### config.mk
export PLATFORM = asap7
export DESIGN_NAME = approx_error_monitor
export DESIGN_NICKNAME = d
export VERILOG_FILES = /design/src/rtl/mul_eval_pkg.sv /design/src/rtl/approx_error_monitor_err_accum.sv /design/src/rtl/approx_error_monitor.sv
export SDC_FILE = /design/constraint.sdc
export NUM_CORES = 1
export LEC_CHECK = 0
export ABC_AREA = 1
export BUFFER_PORTS_ARGS = -buffer_cell BUFx3_ASAP7_75t_R
export CAP_MARGIN = 20
export CORE_ASPECT_RATIO = 0.75
export CORE_MARGIN = 1.2
export CORE_UTILIZATION = 31
export CORNER = TC
export CTS_CLUSTER_SIZE = 14
export DETAILED_ROUTE_END_ITERATION = 12
export GPL_TIMING_DRIVEN = 0
export PLACE_DENSITY_LB_ADDON = 0.08
export SYNTH_ARGS = -nofsm -noshare
export SYNTH_HDL_FRONTEND = slang
export SYNTH_HIERARCHICAL = 1
export SYNTH_MINIMUM_KEEP_SIZE = 0
export SYNTH_SLANG_ARGS = --single-unit
export TNS_END_PERCENT = 50
### constraint.sdc
# times in ps, capacitances in fF
create_clock -name clk -period 625 [get_ports clk]
set_clock_uncertainty 5 [all_clocks]
set_input_delay 93.75 -clock clk [delete_from_list [all_inputs] [get_ports clk]]
set_output_delay 93.75 -clock clk [all_outputs]
set_load 0.5 [all_outputs]
### src/rtl/mul_eval_pkg.sv
// Shared types and arithmetic helpers for the exhaustive error-threshold evaluators.
package mul_eval_pkg;

    localparam int DEF_IN_W  = 4;
    localparam int DEF_OUT_W = 4;
    localparam int DEF_ET    = 5;

    // Helpers work at a fixed generous width; callers zero-extend operands and truncate results.
    localparam int OP_W  = 16;
    localparam int ARG_W = 32;

    typedef enum logic [1:0] {
        IDLE  = 2'd0,
        SWEEP = 2'd1,
        DRAIN = 2'd2,
        DONE  = 2'd3
    } state_t;

    // Unsigned exact product of the two operand halves.
    function automatic logic [ARG_W-1:0] exact_mul(input logic [OP_W-1:0] a, input logic [OP_W-1:0] b);
        return ARG_W'(a) * ARG_W'(b);
    endfunction

    // Unsigned absolute difference.
    function automatic logic [ARG_W-1:0] abs_diff(input logic [ARG_W-1:0] x, input logic [ARG_W-1:0] y);
        return (x > y) ? (x - y) : (y - x);
    endfunction

endpackage

### src/rtl/approx_error_monitor_err_accum.sv
// Error metric accumulator: max, sum and threshold-violation count over one sweep.
module err_accum
    import mul_eval_pkg::*;
#(
    parameter int W     = DEF_OUT_W,
    parameter int SUM_W = 8,
    parameter int CNT_W = 5,
    parameter int ET    = DEF_ET
) (
    input  logic             clk,
    input  logic             rst,
    input  logic             clear_i,
    input  logic             sample_valid_i,
    input  logic             finalize_i,
    input  logic [W-1:0]     exact_i,
    input  logic [W-1:0]     approx_i,
    output logic [W-1:0]     max_err_o,
    output logic [SUM_W-1:0] sum_err_o,
    output logic [CNT_W-1:0] viol_cnt_o,
    output logic             pass_o
);

    localparam logic [W-1:0] ET_W = W'(ET);

    logic [W-1:0]     err;
    logic [CNT_W-1:0] viol_next;

    // Per-sample error and the violation count including the sample of this cycle,
    // so the pass verdict can be taken on the same edge as the final sample.
    always_comb begin
        err       = W'(abs_diff(ARG_W'(exact_i), ARG_W'(approx_i)));
        viol_next = viol_cnt_o;
        if (sample_valid_i && (err > ET_W)) begin
            viol_next = viol_cnt_o + CNT_W'(1);
        end
    end

    // Metric registers; clear wins over a coincident sample.
    always_ff @(posedge clk or posedge rst) begin
        if (rst) begin
            max_err_o  <= '0;
            sum_err_o  <= '0;
            viol_cnt_o <= '0;
            pass_o     <= 1'b0;
        end else if (clear_i) begin
            max_err_o  <= '0;
            sum_err_o  <= '0;
            viol_cnt_o <= '0;
            pass_o     <= 1'b0;
        end else begin
            if (sample_valid_i) begin
                if (err > max_err_o) begin
                    max_err_o <= err;
                end
                sum_err_o  <= sum_err_o + SUM_W'(err);
                viol_cnt_o <= viol_next;
            end
            if (finalize_i) begin
                pass_o <= (viol_next == '0);
            end
        end
    end

endmodule

### src/rtl/approx_error_monitor.sv
// Exhaustive sweep harness for an approximate multiplier: drives every input vector,
// realigns the circuit response by RESP_LAT cycles and reports error metrics.
//
// state | meaning
// ------+-----------------------------------------------------------
// IDLE  | waiting for start_i; results of the last sweep held
// SWEEP | stim_o walks 0 .. 2^IN_W-1, one vector per cycle
// DRAIN | RESP_LAT cycles for the last responses to arrive
// DONE  | one-cycle done_o, results final
module approx_error_monitor
    import mul_eval_pkg::*;
#(
    parameter int IN_W     = DEF_IN_W,
    parameter int OUT_W    = DEF_OUT_W,
    parameter int ET       = DEF_ET,
    parameter int RESP_LAT = 0
) (
    input  logic                  clk,
    input  logic                  rst,
    input  logic                  start_i,
    output logic [IN_W-1:0]       stim_o,
    output logic                  stim_valid_o,
    input  logic [OUT_W-1:0]      resp_i,
    output logic                  busy_o,
    output logic                  done_o,
    output logic [OUT_W-1:0]      max_err_o,
    output logic [OUT_W+IN_W-1:0] sum_err_o,
    output logic [IN_W:0]         viol_cnt_o,
    output logic                  pass_o
);

    localparam int              HALF       = IN_W / 2;
    localparam logic [IN_W-1:0] LAST_VEC   = '1;
    localparam logic [1:0]      DRAIN_LOAD = (RESP_LAT > 0) ? 2'(RESP_LAT - 1) : 2'd0;

    if (OUT_W != IN_W) begin : g_bad_width
        $error("approx_error_monitor: OUT_W must equal IN_W");
    end
    if (RESP_LAT < 0 || RESP_LAT > 3) begin : g_bad_lat
        $error("approx_error_monitor: RESP_LAT must be in 0..3");
    end

    state_t          state;
    logic [1:0]      drain_cnt;
    logic            start_ok;
    logic            enter_done;
    logic            sample_valid;
    logic [IN_W-1:0] sample_stim;
    logic [OUT_W-1:0] exact;

    // Sweep start and the edge on which results become final.
    always_comb begin
        start_ok   = (state == IDLE) && start_i;
        enter_done = ((state == SWEEP) && (stim_o == LAST_VEC) && (RESP_LAT == 0)) ||
                     ((state == DRAIN) && (drain_cnt == 2'd0));
    end

    // Sequencer FSM with registered stimulus and status outputs.
    always_ff @(posedge clk or posedge rst) begin
        if (rst) begin
            state        <= IDLE;
            stim_o       <= '0;
            stim_valid_o <= 1'b0;
            busy_o       <= 1'b0;
            done_o       <= 1'b0;
            drain_cnt    <= 2'd0;
        end else begin
            done_o <= 1'b0;
            case (state)
                IDLE: begin
                    if (start_i) begin
                        state        <= SWEEP;
                        stim_o       <= '0;
                        stim_valid_o <= 1'b1;
                        busy_o       <= 1'b1;
                    end
                end
                SWEEP: begin
                    if (stim_o == LAST_VEC) begin
                        stim_valid_o <= 1'b0;
                        if (enter_done) begin
                            state  <= DONE;
                            busy_o <= 1'b0;
                            done_o <= 1'b1;
                        end else begin
                            state     <= DRAIN;
                            drain_cnt <= DRAIN_LOAD;
                        end
                    end else begin
                        stim_o <= stim_o + IN_W'(1);
                    end
                end
                DRAIN: begin
                    if (enter_done) begin
                        state  <= DONE;
                        busy_o <= 1'b0;
                        done_o <= 1'b1;
                    end else begin
                        drain_cnt <= drain_cnt - 2'd1;
                    end
                end
                DONE: begin
                    state <= IDLE;
                end
                default: begin
                    state <= IDLE;
                end
            endcase
        end
    end

    // The operands travel with their valid flag so the exact product lines up with resp_i.
    if (RESP_LAT == 0) begin : g_no_pipe
        assign sample_valid = stim_valid_o;
        assign sample_stim  = stim_o;
    end else begin : g_pipe
        logic [IN_W:0] pipe [RESP_LAT];

        // Latency-matching shift register for {valid, b, a}.
        always_ff @(posedge clk or posedge rst) begin
            if (rst) begin
                for (int i = 0; i < RESP_LAT; i++) begin
                    pipe[i] <= '0;
                end
            end else begin
                pipe[0] <= {stim_valid_o, stim_o};
                for (int i = 1; i < RESP_LAT; i++) begin
                    pipe[i] <= pipe[i-1];
                end
            end
        end

        assign sample_valid = pipe[RESP_LAT-1][IN_W];
        assign sample_stim  = pipe[RESP_LAT-1][IN_W-1:0];
    end

    assign exact = OUT_W'(exact_mul(OP_W'(sample_stim[HALF-1:0]), OP_W'(sample_stim[IN_W-1:HALF])));

    err_accum #(
        .W     (OUT_W),
        .SUM_W (OUT_W + IN_W),
        .CNT_W (IN_W + 1),
        .ET    (ET)
    ) u_err_accum (
        .clk            (clk),
        .rst            (rst),
        .clear_i        (start_ok),
        .sample_valid_i (sample_valid),
        .finalize_i     (enter_done),
        .exact_i        (exact),
        .approx_i       (resp_i),
        .max_err_o      (max_err_o),
        .sum_err_o      (sum_err_o),
        .viol_cnt_o     (viol_cnt_o),
        .pass_o         (pass_o)
    );

endmodule

==> impl_results.md, run 1 <==
* Worst-margin pin slew at around 160 ps
* Crit path launch type: flop
* Cell Count, Final, Fillers Out at about 400
* CTS H-tree depth at 2
* HP Class: flop to flop
* Critical Path Sink Type: flop
* Worst Path Required at between 600 and 700 ps
* First DRT Iteration DRCs at 20
* Clock sink count at 29
* FILL cells at ~570
* Syn. warnings at 33
* Row count at 33
* Post-place instance area at just over 40 um^2
* Sequential Area at around 11 um^2
* Multi-input logic area at around 20 um^2
* Vias at around 2,300
* CTS tree: built
* Total GRT Usage at 4.70%
* Critical path cell sequence: BUFx6f, NOR2x2, XOR2x2, INVx1, FAx1, INVx1, NOR2x1, OAI21x1, OAI21x1, NAND2x2, INVx3, FAx1, NOR3x1, OAI21x1, INVx2, NAND2x1, AND3x2
* Die area at 169 um^2
* CTS resizes at 0
* Final ANT Viol Nets at 0
* Max VDD drop at roughly 2.4 mV
* Max Cap Viol at 0
* RePlAce Congestion at roughly 0.53
* Starting density of the core at approximately 32%
* Status: complete, no violations
* Final Cell Area at 41.6 um^2
* Post-layout util at between 30% and 40%
* Max clock buf depth at 2
* Min Tclk post-route at 541 ps
* Netlist cell types at 37
* WHS at between 50 and 60 ps
* Post-Place Setup Slack at between 80 and 90 ps
* Max incr delay on CP at just over 60 ps
* Detailed Route WL at ~610 um
* #FFs+latches synth at 29
* Leak pwr at 29.7 nW
* Post-DP HPWL at around 510 um
* Critical path type: flop to flop
* Power per cell area at between 10,000 and 15,000 nW/um^2
* Top Ports at 32
* Count of final max-slew check failures at 0
* Die height at about 12 um
* Final Setup Violations at 0
* Post-CTS setup buffers at 0
* Fraction of final layout cells sized beyond drive strength 1 at about a third
* Worst skew pair latency at between 50 and 60 ps
* Synthesis-to-finish area growth at 19.6%
* Unrepaired setup endpoints after global routing: false
* Wire per inst at about 1.5 um
* Vias in the first global route at between 2,000 and 2,500
* Final worst-path cycle share at 86.6%
* Hold buffer count at CTS at 0
* Tot Pwr at roughly 0.57 mW
* Setup TNS at 0 ps
* CP dominant cell by count: OAI21x1
* Nets at approximately 340
* Fmax at approximately 1800 MHz
* Syn_area_per_cell at around 0.13 um^2
* Largest net degree at the start of global routing at 19
* Crit path max fanout at 6
* Slew margin rel. at about half
* Reg clk slew, reported paths at roughly 20 ps
* First-pass GRT wire length at between 1000 and 1500 um
* Clk root buf: BUFx4
* Cells after Synth at ~260
* Die width at about 15 um
* DR pass1 iterations at 2
* Count of final hold-check violations at 0
* Sequential share of the synthesized area at a little under a third
* Placed cell count at slightly below 400
* Core area at roughly 110 um^2
* Mapped Area at 34.8 um^2
* Port Buf Inserts at 31
* N_diodes at 0
* Final worst setup slack at between 80 and 90 ps
* CTS buffer count at 5
* # DRC at 0
* Drt via density at ~5.7
* Slowest library cell on the worst path: DFFASRHQNx1
* Worst EP arrival at 574 ps
* GR Overflow Total at 0
## critical path: cells and delay by family (launching register included)
| family | cells | cell delay (ps) |
|---|---|---|
| flip-flops | 1 | 61 |
| XOR/XNOR | 1 | 36 |
| buffers and inverters | 5 | 109 |
| AND/OR/NAND/NOR | 6 | 136 |
| adder cells (fa/ha/maj) | 2 | 76 |
| AO/OA/AOI/OAI | 3 | 97 |
## per-layer routing
metal	wire length, um	vias up	track usage (%)
M1	-	912	-
M2	298	1269	12.2
M3	261	54	7.96
M4	32	20	1.60
M5	18	0	1.41
M6	0	0	0
M7	0	-	0
## state kept, by name, indices dropped and copies added (netlist names)
name and cells:
busy_o 1, done_o 1, drain_cnt 2, state 2, stim_o 4, stim_valid_o 1, u_err_accum/max_err_o 4, u_err_accum/pass_o 1
u_err_accum/sum_err_o 8, u_err_accum/viol_cnt_o 5
## cells by family after synthesis
group / after synthesis / synth area share (%)
and+or+nand+nor: 85 / 27.2
other: 2 / 0.251
AOI/OAI and AO/OA: 62 / 20.3
buffers and inverters: 64 / 10.6
xor gates and xnor gates: 18 / 8.34
adders and majority gates: 3 / 1.76
DFF: 29 / 31.6
## worst paths after layout
kind	from	end	slack, ps	cells past startpoint
worst min register to register	busy_o	busy_o	52	1
max in group asynchronous	rst	u_err_accum/max_err_o[0]	514	2
worst min-delay path	busy_o	busy_o	52	1
worst max register to register	stim_o[0]	u_err_accum/sum_err_o[5]	84	17
worst max-delay path	stim_o[0]	u_err_accum/sum_err_o[5]	84	17
min in group asynchronous	rst	drain_cnt[0]	54	2
## layout make-up
cell class / instances / share of cell area, %
Buffer: 8 / 2.42
Clock buffer: 8 / 2.38
Inverter: 56 / 6.41
Multi-Input combinational cell: 168 / 48.2
Sequential cell: 29 / 26.4
Tap cell: 66 / 4.63
Tie cell: 29 / 3.05
Timing Repair Buffer: 31 / 6.52
## placed cells by master, fill, tap and decap left out, types with 4 or more instances in the layout
| cell type | netlist | layout |
|---|---|---|
| BUFx6f | 5 | 5 |
| NAND2x2 | 7 | 7 |
| XOR2x2 | 12 | 12 |
| INVx2 | 5 | 5 |
| TIEHIx1 | 2 | 29 |
| INVx1 | 47 | 47 |
| BUFx4 | 0 | 5 |
| XNOR2x2 | 5 | 5 |
| NAND2x1 | 18 | 18 |
| OAI21x1 | 20 | 20 |
| AND3x1 | 4 | 4 |
| AOI21x1 | 14 | 14 |
| NOR2x1 | 23 | 23 |
| DFFASRHQNx1 | 29 | 29 |
| NOR2x2 | 6 | 6 |
| BUFx3 | 1 | 32 |
| NOR3x1 | 6 | 6 |
| NAND3x1 | 8 | 8 |
| OAI22x1 | 5 | 5 |
| OA21x2 | 6 | 6 |
| AND2x2 | 6 | 6 |
| AO21x1 | 9 | 9 |
## synth_stat cells
library cell	number	area (um^2)
OAI22x1	5	0.729
XNOR2x2	5	0.802
FAx1	3	0.612
INVx3	2	0.146
AO21x2	3	0.306
AND3x2	2	0.204
BUFx6f	5	0.729
TIEHIx1	2	0.0875
DFFASRHQNx1	29	11.0
OR3x1	1	0.0875
XOR2x1	1	0.175
AO32x1	1	0.117
AND3x1	4	0.350
AND2x4	3	0.437
AO221x1	1	0.146
NAND2x1	18	1.57
AOI22x1	1	0.146
AO21x1	9	0.787
OA211x2	1	0.117
XOR2x2	12	1.92
OA22x2	1	0.146
AND2x2	6	0.525
INVx1	47	2.06
NOR2x2	6	0.875
NAND2x2	7	1.02
BUFx3	1	0.0875
INVx2	5	0.292
OR3x4	1	0.131
NOR3x1	6	0.962
AOI21x1	14	1.63
BUFx2	1	0.0729
NAND3x1	8	1.28
OA21x2	6	0.612
INVx4	2	0.175
BUFx4f	1	0.117
NOR2x1	23	2.01
OAI21x1	20	2.33
## report_power, final
group	internal [mW]	total (mW)	leakage, nW	switching, mW
Sequential	0.0852	0.105	4.88	0.0198
Combinational	0.189	0.419	23.5	0.230
Clock	0.0293	0.0496	1.28	0.0203
Total	0.304	0.574	29.7	0.270
Power figures use the tool's default switching activity.
==> run 2: changes to the inputs <==
Settings changed: BUFFER_PORTS_ARGS -buffer_cell BUFx3_ASAP7_75t_R to default, DONT_BUFFER_PORTS from default to 1.
==> run 2 against run 1 <==
Clock-buffer cell count unchanged. Combinational power down 7.4%. Global-route usage down 0.13 points. Sequential power about the same. First-iteration DRC count down 5.0%. Critical path type unchanged.
==> impl_results.md, run 2 (synthesis gave the netlist of run 1 again) <==
* Most frequent cells in the layout: INVx1 (47), DFFASRHQNx1 (29), TIEHIx1 (29)
* Max clock buf depth at 2
* Max VDD drop at roughly 2.4 mV
* Final Setup Violations at 0
* Max Cap Viol at 0
* Worst reg2reg path endpoint: u_err_accum/sum_err_o[5]
* N_diodes at 0
* Reg2Reg Depth at 16
* CTS buffer count at 5
* Critical Path Start: stim_o[3]
* Detailed Route WL at about 620 um
* Final ANT Viol Nets at 0
* Core area at 108 um^2
* Worst EP arrival at about 580 ps
* Placed cell count at 356
* Cell Count, Final, Fillers Out at about 360
* Count of final hold-check violations at 0
* Leak pwr at around 26 nW
* CTS H-tree depth at 2
* # DRC at 0
* Critical Path Sink Type: flop
* Tot Pwr at 0.543 mW
* CTS resizes at 0
* Max reg flops at 8
* M4 WL post-DR at around 40 um
* Wire per inst at about 1.7 um
* CP dominant cell by count: OAI21x1
* Reg clk slew, reported paths at between 20 and 25 ps
* Die width at 14.6 um
* CTS tree: built
* Power per cell area at approximately 14,000 nW/um^2
* RePlAce Congestion at 0.543
* Setup slack, reg-to-reg at roughly 80 ps
* Clk root buf: BUFx4
* Buffers & Inverters on Critical Path at 4
* Starting density of the core at between 30% and 40%
* Routed length on M2 at approximately 290 um
* Largest Register: u_err_accum/sum_err_o
* Most common cell after layout, fill and taps aside: INVx1
* Largest net degree at the start of global routing at 19
* Multi-input logic area at around 20 um^2
* Slowest library cell on the worst path: DFFASRHQNx1
* Fmax at between 1500 and 2000 MHz
* Unrepaired setup endpoints after global routing: false
* Vias at 2,139
* Vias in the first global route at around 2,000
* Status: complete, no violations
* First-pass GRT wire length at 994 um
* Worst Path Required at 658 ps
* Die height at approximately 12 um
* FILL cells at about 570
* Nets at around 310
* Sequential Area at ~11 um^2
* Critical path cell sequence: NOR2x2, XOR2x2, INVx1, FAx1, INVx1, NOR2x1, OAI21x1, OAI21x1, NAND2x2, INVx3, FAx1, NOR3x1, OAI21x1, INVx2, NAND2x1, AND3x2
* Slew margin rel. at between 50 and 60%
* Hold buffer count at CTS at 0
* CP endpoint: u_err_accum/sum_err_o[5]
* GR Overflow Total at 0
* Post-layout util at a little over a third
* Drt via density at a little under 6
* Synthesis-to-finish area growth at 11.8%
* DR pass1 iterations at 2
* Crit path launch type: flop
* Fraction of final layout cells sized beyond drive strength 1 at between 20% and 30%
* Max incr delay on CP at around 81 ps
* Port Buf Inserts at 0
* Row count at 33
* Final worst-path cycle share at just under 90%
* Critical path type: flop to flop
* Post-DP HPWL at 508 um
* HP Class: input port to asynchronous set/reset pin
* Worst-margin pin slew at approximately 160 ps
* Total GRT Usage at ~4.6%
* Worst R2R Start: stim_o[3]
* Worst path top cell family by delay: simple AND/OR/NAND/NOR gates
* First DRT Iteration DRCs at 19
* Setup TNS at 0 ps
* Regs by FF count: u_err_accum/sum_err_o: 8 flops, u_err_accum/viol_cnt_o: 5 flops
* Top Ports at 32
* Min Tclk post-route at 545 ps
* Worst skew pair latency at between 50 and 60 ps
* Count of final max-slew check failures at 0
* Clock sink count at 29
* Crit path max fanout at 6
* Worst path depth at 16
* Post-CTS setup buffers at 0
* M3 WL at roughly 270 um
* Die area at 169 um^2
==> run 2: changes by cell type in the layout (fill, tap and decap cells not counted), sizes merged <==
cell | previous run | this run
BUF | 47 | 16
==> run 2: area by class of cell <==
type                       count  share of cell area, %
clock buffer                   8                   2.55
buffer                         8                   2.59
tie                           29                   3.26
inverter                      56                   6.86
tap                           66                   4.95
multi-input combinational    168                   51.5
sequential                    29                   28.3
==> run 2: worst register-to-register path, stage by stage, from the launching register on <==
cell and delay [ps]:
DFFASRHQNx1 81, NOR2x2 24, XOR2x2 36, INVx1 27, FAx1 38, INVx1 27
NOR2x1 18, OAI21x1 40, OAI21x1 29, NAND2x2 24, INVx3 14, FAx1 40
NOR3x1 35, OAI21x1 31, INVx2 16, NAND2x1 16, AND3x2 29
==> run 2: how the worst min path moves through the flow <==
stage                            start           end  slack [ps]
after floorplan           drain_cnt[1]  drain_cnt[1]          49
after global placement          busy_o        busy_o          51
after detailed placement        busy_o        busy_o          51
after CTS                          rst        done_o          38
after global routing               rst        done_o          39
final                              rst        done_o          37
==> run 2: routing by layer <==
layer | vias up | GRT usage, % | part of all wire [%]
M5 | 0 | 1.22 | 2.7
M7 | - | 0 | 0
M6 | 0 | 0 | 0
M3 | 69 | 8.05 | 43
M1 | 851 | - | -
M4 | 20 | 1.64 | 6.5
M2 | 1199 | 11.5 | 47
==> run 2: where the power goes <==
group | switching (mW) | leakage [nW] | internal [mW]
Clock | 0.0202 | 1.28 | 0.0293
Combinational | 0.225 | 19.9 | 0.163
Sequential | 0.0196 | 4.88 | 0.0852
==> run 2: metrics by stage <==
step | area [um^2] | hold slack (ps) | setup slack (ps)
2_1_floorplan | 36.0 | 49.3 | 116
6_report | 38.9 | 36.9 | 80.3
3_3_place_gp | 37.9 | 51.4 | 78.5
4_1_cts | 38.9 | 38.1 | 77.2
3_5_place_dp | 37.9 | 51.3 | 80.6
5_1_grt | 38.9 | 38.9 | 51.3
==> run 3: changes to the inputs <==
--- a/config.mk
+++ b/config.mk
@@ -8,3 +8,2 @@
 export ABC_AREA = 1
-export CAP_MARGIN = 20
 export CORE_ASPECT_RATIO = 0.75
@@ -17,3 +16,3 @@
 export GPL_TIMING_DRIVEN = 0
-export PLACE_DENSITY_LB_ADDON = 0.08
+export PLACE_DENSITY = 0.49
 export SYNTH_ARGS = -nofsm -noshare
--- a/constraint.sdc
+++ b/constraint.sdc
@@ -5,2 +5,2 @@
 set_output_delay 93.75 -clock clk [all_outputs]
-set_load 0.5 [all_outputs]
+set_load 5 [all_outputs]
==> run 3 against run 2 <==
Register-to-register slack lost 6 ps. Combinational power rose by 10%. Hold slack gained 0.25 ps. Non-clock buffer count unchanged. Clock power shrank 19%. Sequential power is essentially flat. Final area shrank 0.60%. Largest cell class unchanged.
==> impl_results.md, run 3 (synthesis gave the netlist of run 1 again) <==
* Status: complete, no violations
* Critical Path Sink Type: flop
* Max clock buf depth at 2
* Slowest library cell on the worst path: DFFASRHQNx1
* First DRT Iteration DRCs at 46
* Detailed Route WL at approximately 610 um
* Post-layout util at 35.7%
* Crit path max fanout at 6
* Hold buffer count at CTS at 0
* CP dominant cell by count: OAI21x1
* CTS resizes at 0
* Clk root buf: BUFx4
* Leak pwr at around 26 nW
* Critical path type: flop to flop
* Count of final max-slew check failures at 0
* CTS buffer count at 5
* Multi-input logic area at between 20 and 25 um^2
* Sequential share of power at 18.3%
* Slew margin rel. at 49.7%
* Largest net degree at the start of global routing at 19
* Vias at 2,172
* Final Setup Violations at 0
* Top Ports at 32
* Largest Register: u_err_accum/sum_err_o
* Die height at 11.6 um
* Setup TNS at 0 ps
* First-pass GRT wire length at approximately 1000 um
* Fmax at 1820 MHz
* Synthesis-to-finish area growth at 11.1%
* GR Overflow Total at 0
* Fraction of final layout cells sized beyond drive strength 1 at 25.9%
* Count of final hold-check violations at 0
* Die area at between 150 and 200 um^2
* Core area at 108 um^2
* Sw frac at between 50% and 60%
* FILL cells at about 530
* CTS tree: built
* HP Class: input port to asynchronous set/reset pin
* Final Cell Area at roughly 39 um^2
* Die width at ~15 um
* Clock share of power at 7.0%
* Regs by FF count: u_err_accum/sum_err_o: 8 flops, u_err_accum/viol_cnt_o: 5 flops
* Min Tclk post-route at 550 ps
* Final worst-path cycle share at 88.1%
* Crit path launch type: flop
* Wire per inst at between 1.5 and 2 um
* # DRC at 0
* Unrepaired setup endpoints after global routing: false
* N_diodes at 0
* Most frequent cells in the layout: INVx1 (47), DFFASRHQNx1 (29), TIEHIx1 (29)
* Final ANT Viol Nets at 0
* Net Switching at a little over 0.3 mW
* Most common cell after layout, fill and taps aside: INVx1
* Sequential Area at 11.0 um^2
* Nets at approximately 300
* Max Cap Viol at 0
* Vias in the first global route at 2,042
* Power per cell area at around 15,000 nW/um^2
* DR pass1 iterations at 2
* Port Buf Inserts at 0
* WHS at 37.2 ps
* Reg clk slew, reported paths at between 15 and 20 ps
* Worst skew pair latency at between 50 and 60 ps
* CTS H-tree depth at 2
* Comb power frac at between 70% and 80%
* Starting density of the core at roughly 32%
* Int Pwr at between 0.2 and 0.3 mW
* Post-place instance area at roughly 38 um^2
* Clock sink count at 29
* Worst-margin pin slew at about 160 ps
* Max incr delay on CP at between 80 and 90 ps
* Post-CTS setup buffers at 0
* Max reg flops at 8
* Total GRT Usage at 4.66%
* Drt via density at between 5 and 6
* Tot Pwr at ~0.57 mW
* Post-DP HPWL at a little under 500 um
* Worst EP arrival at slightly below 600 ps
* RePlAce Congestion at 0.536
* Row count at 33
* Max VDD drop at between 3 and 4 mV
* Worst Path Required at 657 ps
* Critical path cell sequence: NOR2x2, XOR2x2, INVx1, FAx1, INVx1, NOR2x1, OAI21x1, OAI21x1, NAND2x2, INVx3, FAx1, NOR3x1, OAI21x1, INVx2, NAND2x1, AND3x2
[run 3: changes by cell type in the layout (fill, tap and decap cells not counted), sizes merged]
cell | before | now
BUF | 16 | 15
[run 3: power by group through the flow]
| stage | clock network (mW) | registers [mW] | logic, mW |
|---|---|---|---|
| 3_5_place_dp | 0 | 0.107 | 0.432 |
| 2_1_floorplan | 0 | 0.104 | 0.400 |
| 6_report | 0.0402 | 0.105 | 0.427 |
| 3_3_place_gp | 0 | 0.106 | 0.431 |
| 4_1_cts | 0.0413 | 0.105 | 0.432 |
| 5_1_grt | 0.0434 | 0.107 | 0.450 |
[run 3: critical path: cells and delay by family, from the launching register on]
family / cells / cell delay [ps]
adder cells (fa/ha/maj): 2 / 79
buffers and inverters: 4 / 83
flip-flops: 1 / 82
AO/OA/AOI/OAI: 3 / 99
AND/OR/NAND/NOR: 6 / 146
XOR/XNOR: 1 / 36
[run 3: path summary, 6_finish.rpt]
check	cells past startpoint	start	end	slack, ps
setup / recovery	16	stim_o[3]	u_err_accum/sum_err_o[5]	75
hold / removal	1	rst	stim_o[3]	37
setup reg to reg	16	stim_o[3]	u_err_accum/sum_err_o[5]	75
hold reg to reg	1	drain_cnt[1]	drain_cnt[1]	51
max in group asynchronous	1	rst	u_err_accum/max_err_o[1]	531
min in group clk	1	drain_cnt[1]	drain_cnt[1]	51
[run 3: area by class of cell]
cell class,count,share of cell area [%]
sequential,29,28.4
clock buffer,7,1.96
buffer,8,2.60
inverter,56,6.90
multi-input combinational,168,51.8
tap,66,4.98
tie,29,3.28
[run 3: per-layer routing]
| metal | track usage (%) | wire length [um] |
|---|---|---|
| M2 | 11.3 | 279 |
| M3 | 8.03 | 262 |
| M4 | 2.46 | 51 |
| M5 | 1.14 | 15 |
| M6 | 0 | 0 |
| M7 | 0 | 0 |
[run 3: per-stage QoR]
stage | cells | worst slack, ps
floorplan | 290 | 115
global placement | 356 | 77.2
detailed placement | 356 | 76.9
CTS | 363 | 73.0
global route | 363 | 48.0
finish | 363 | 74.5
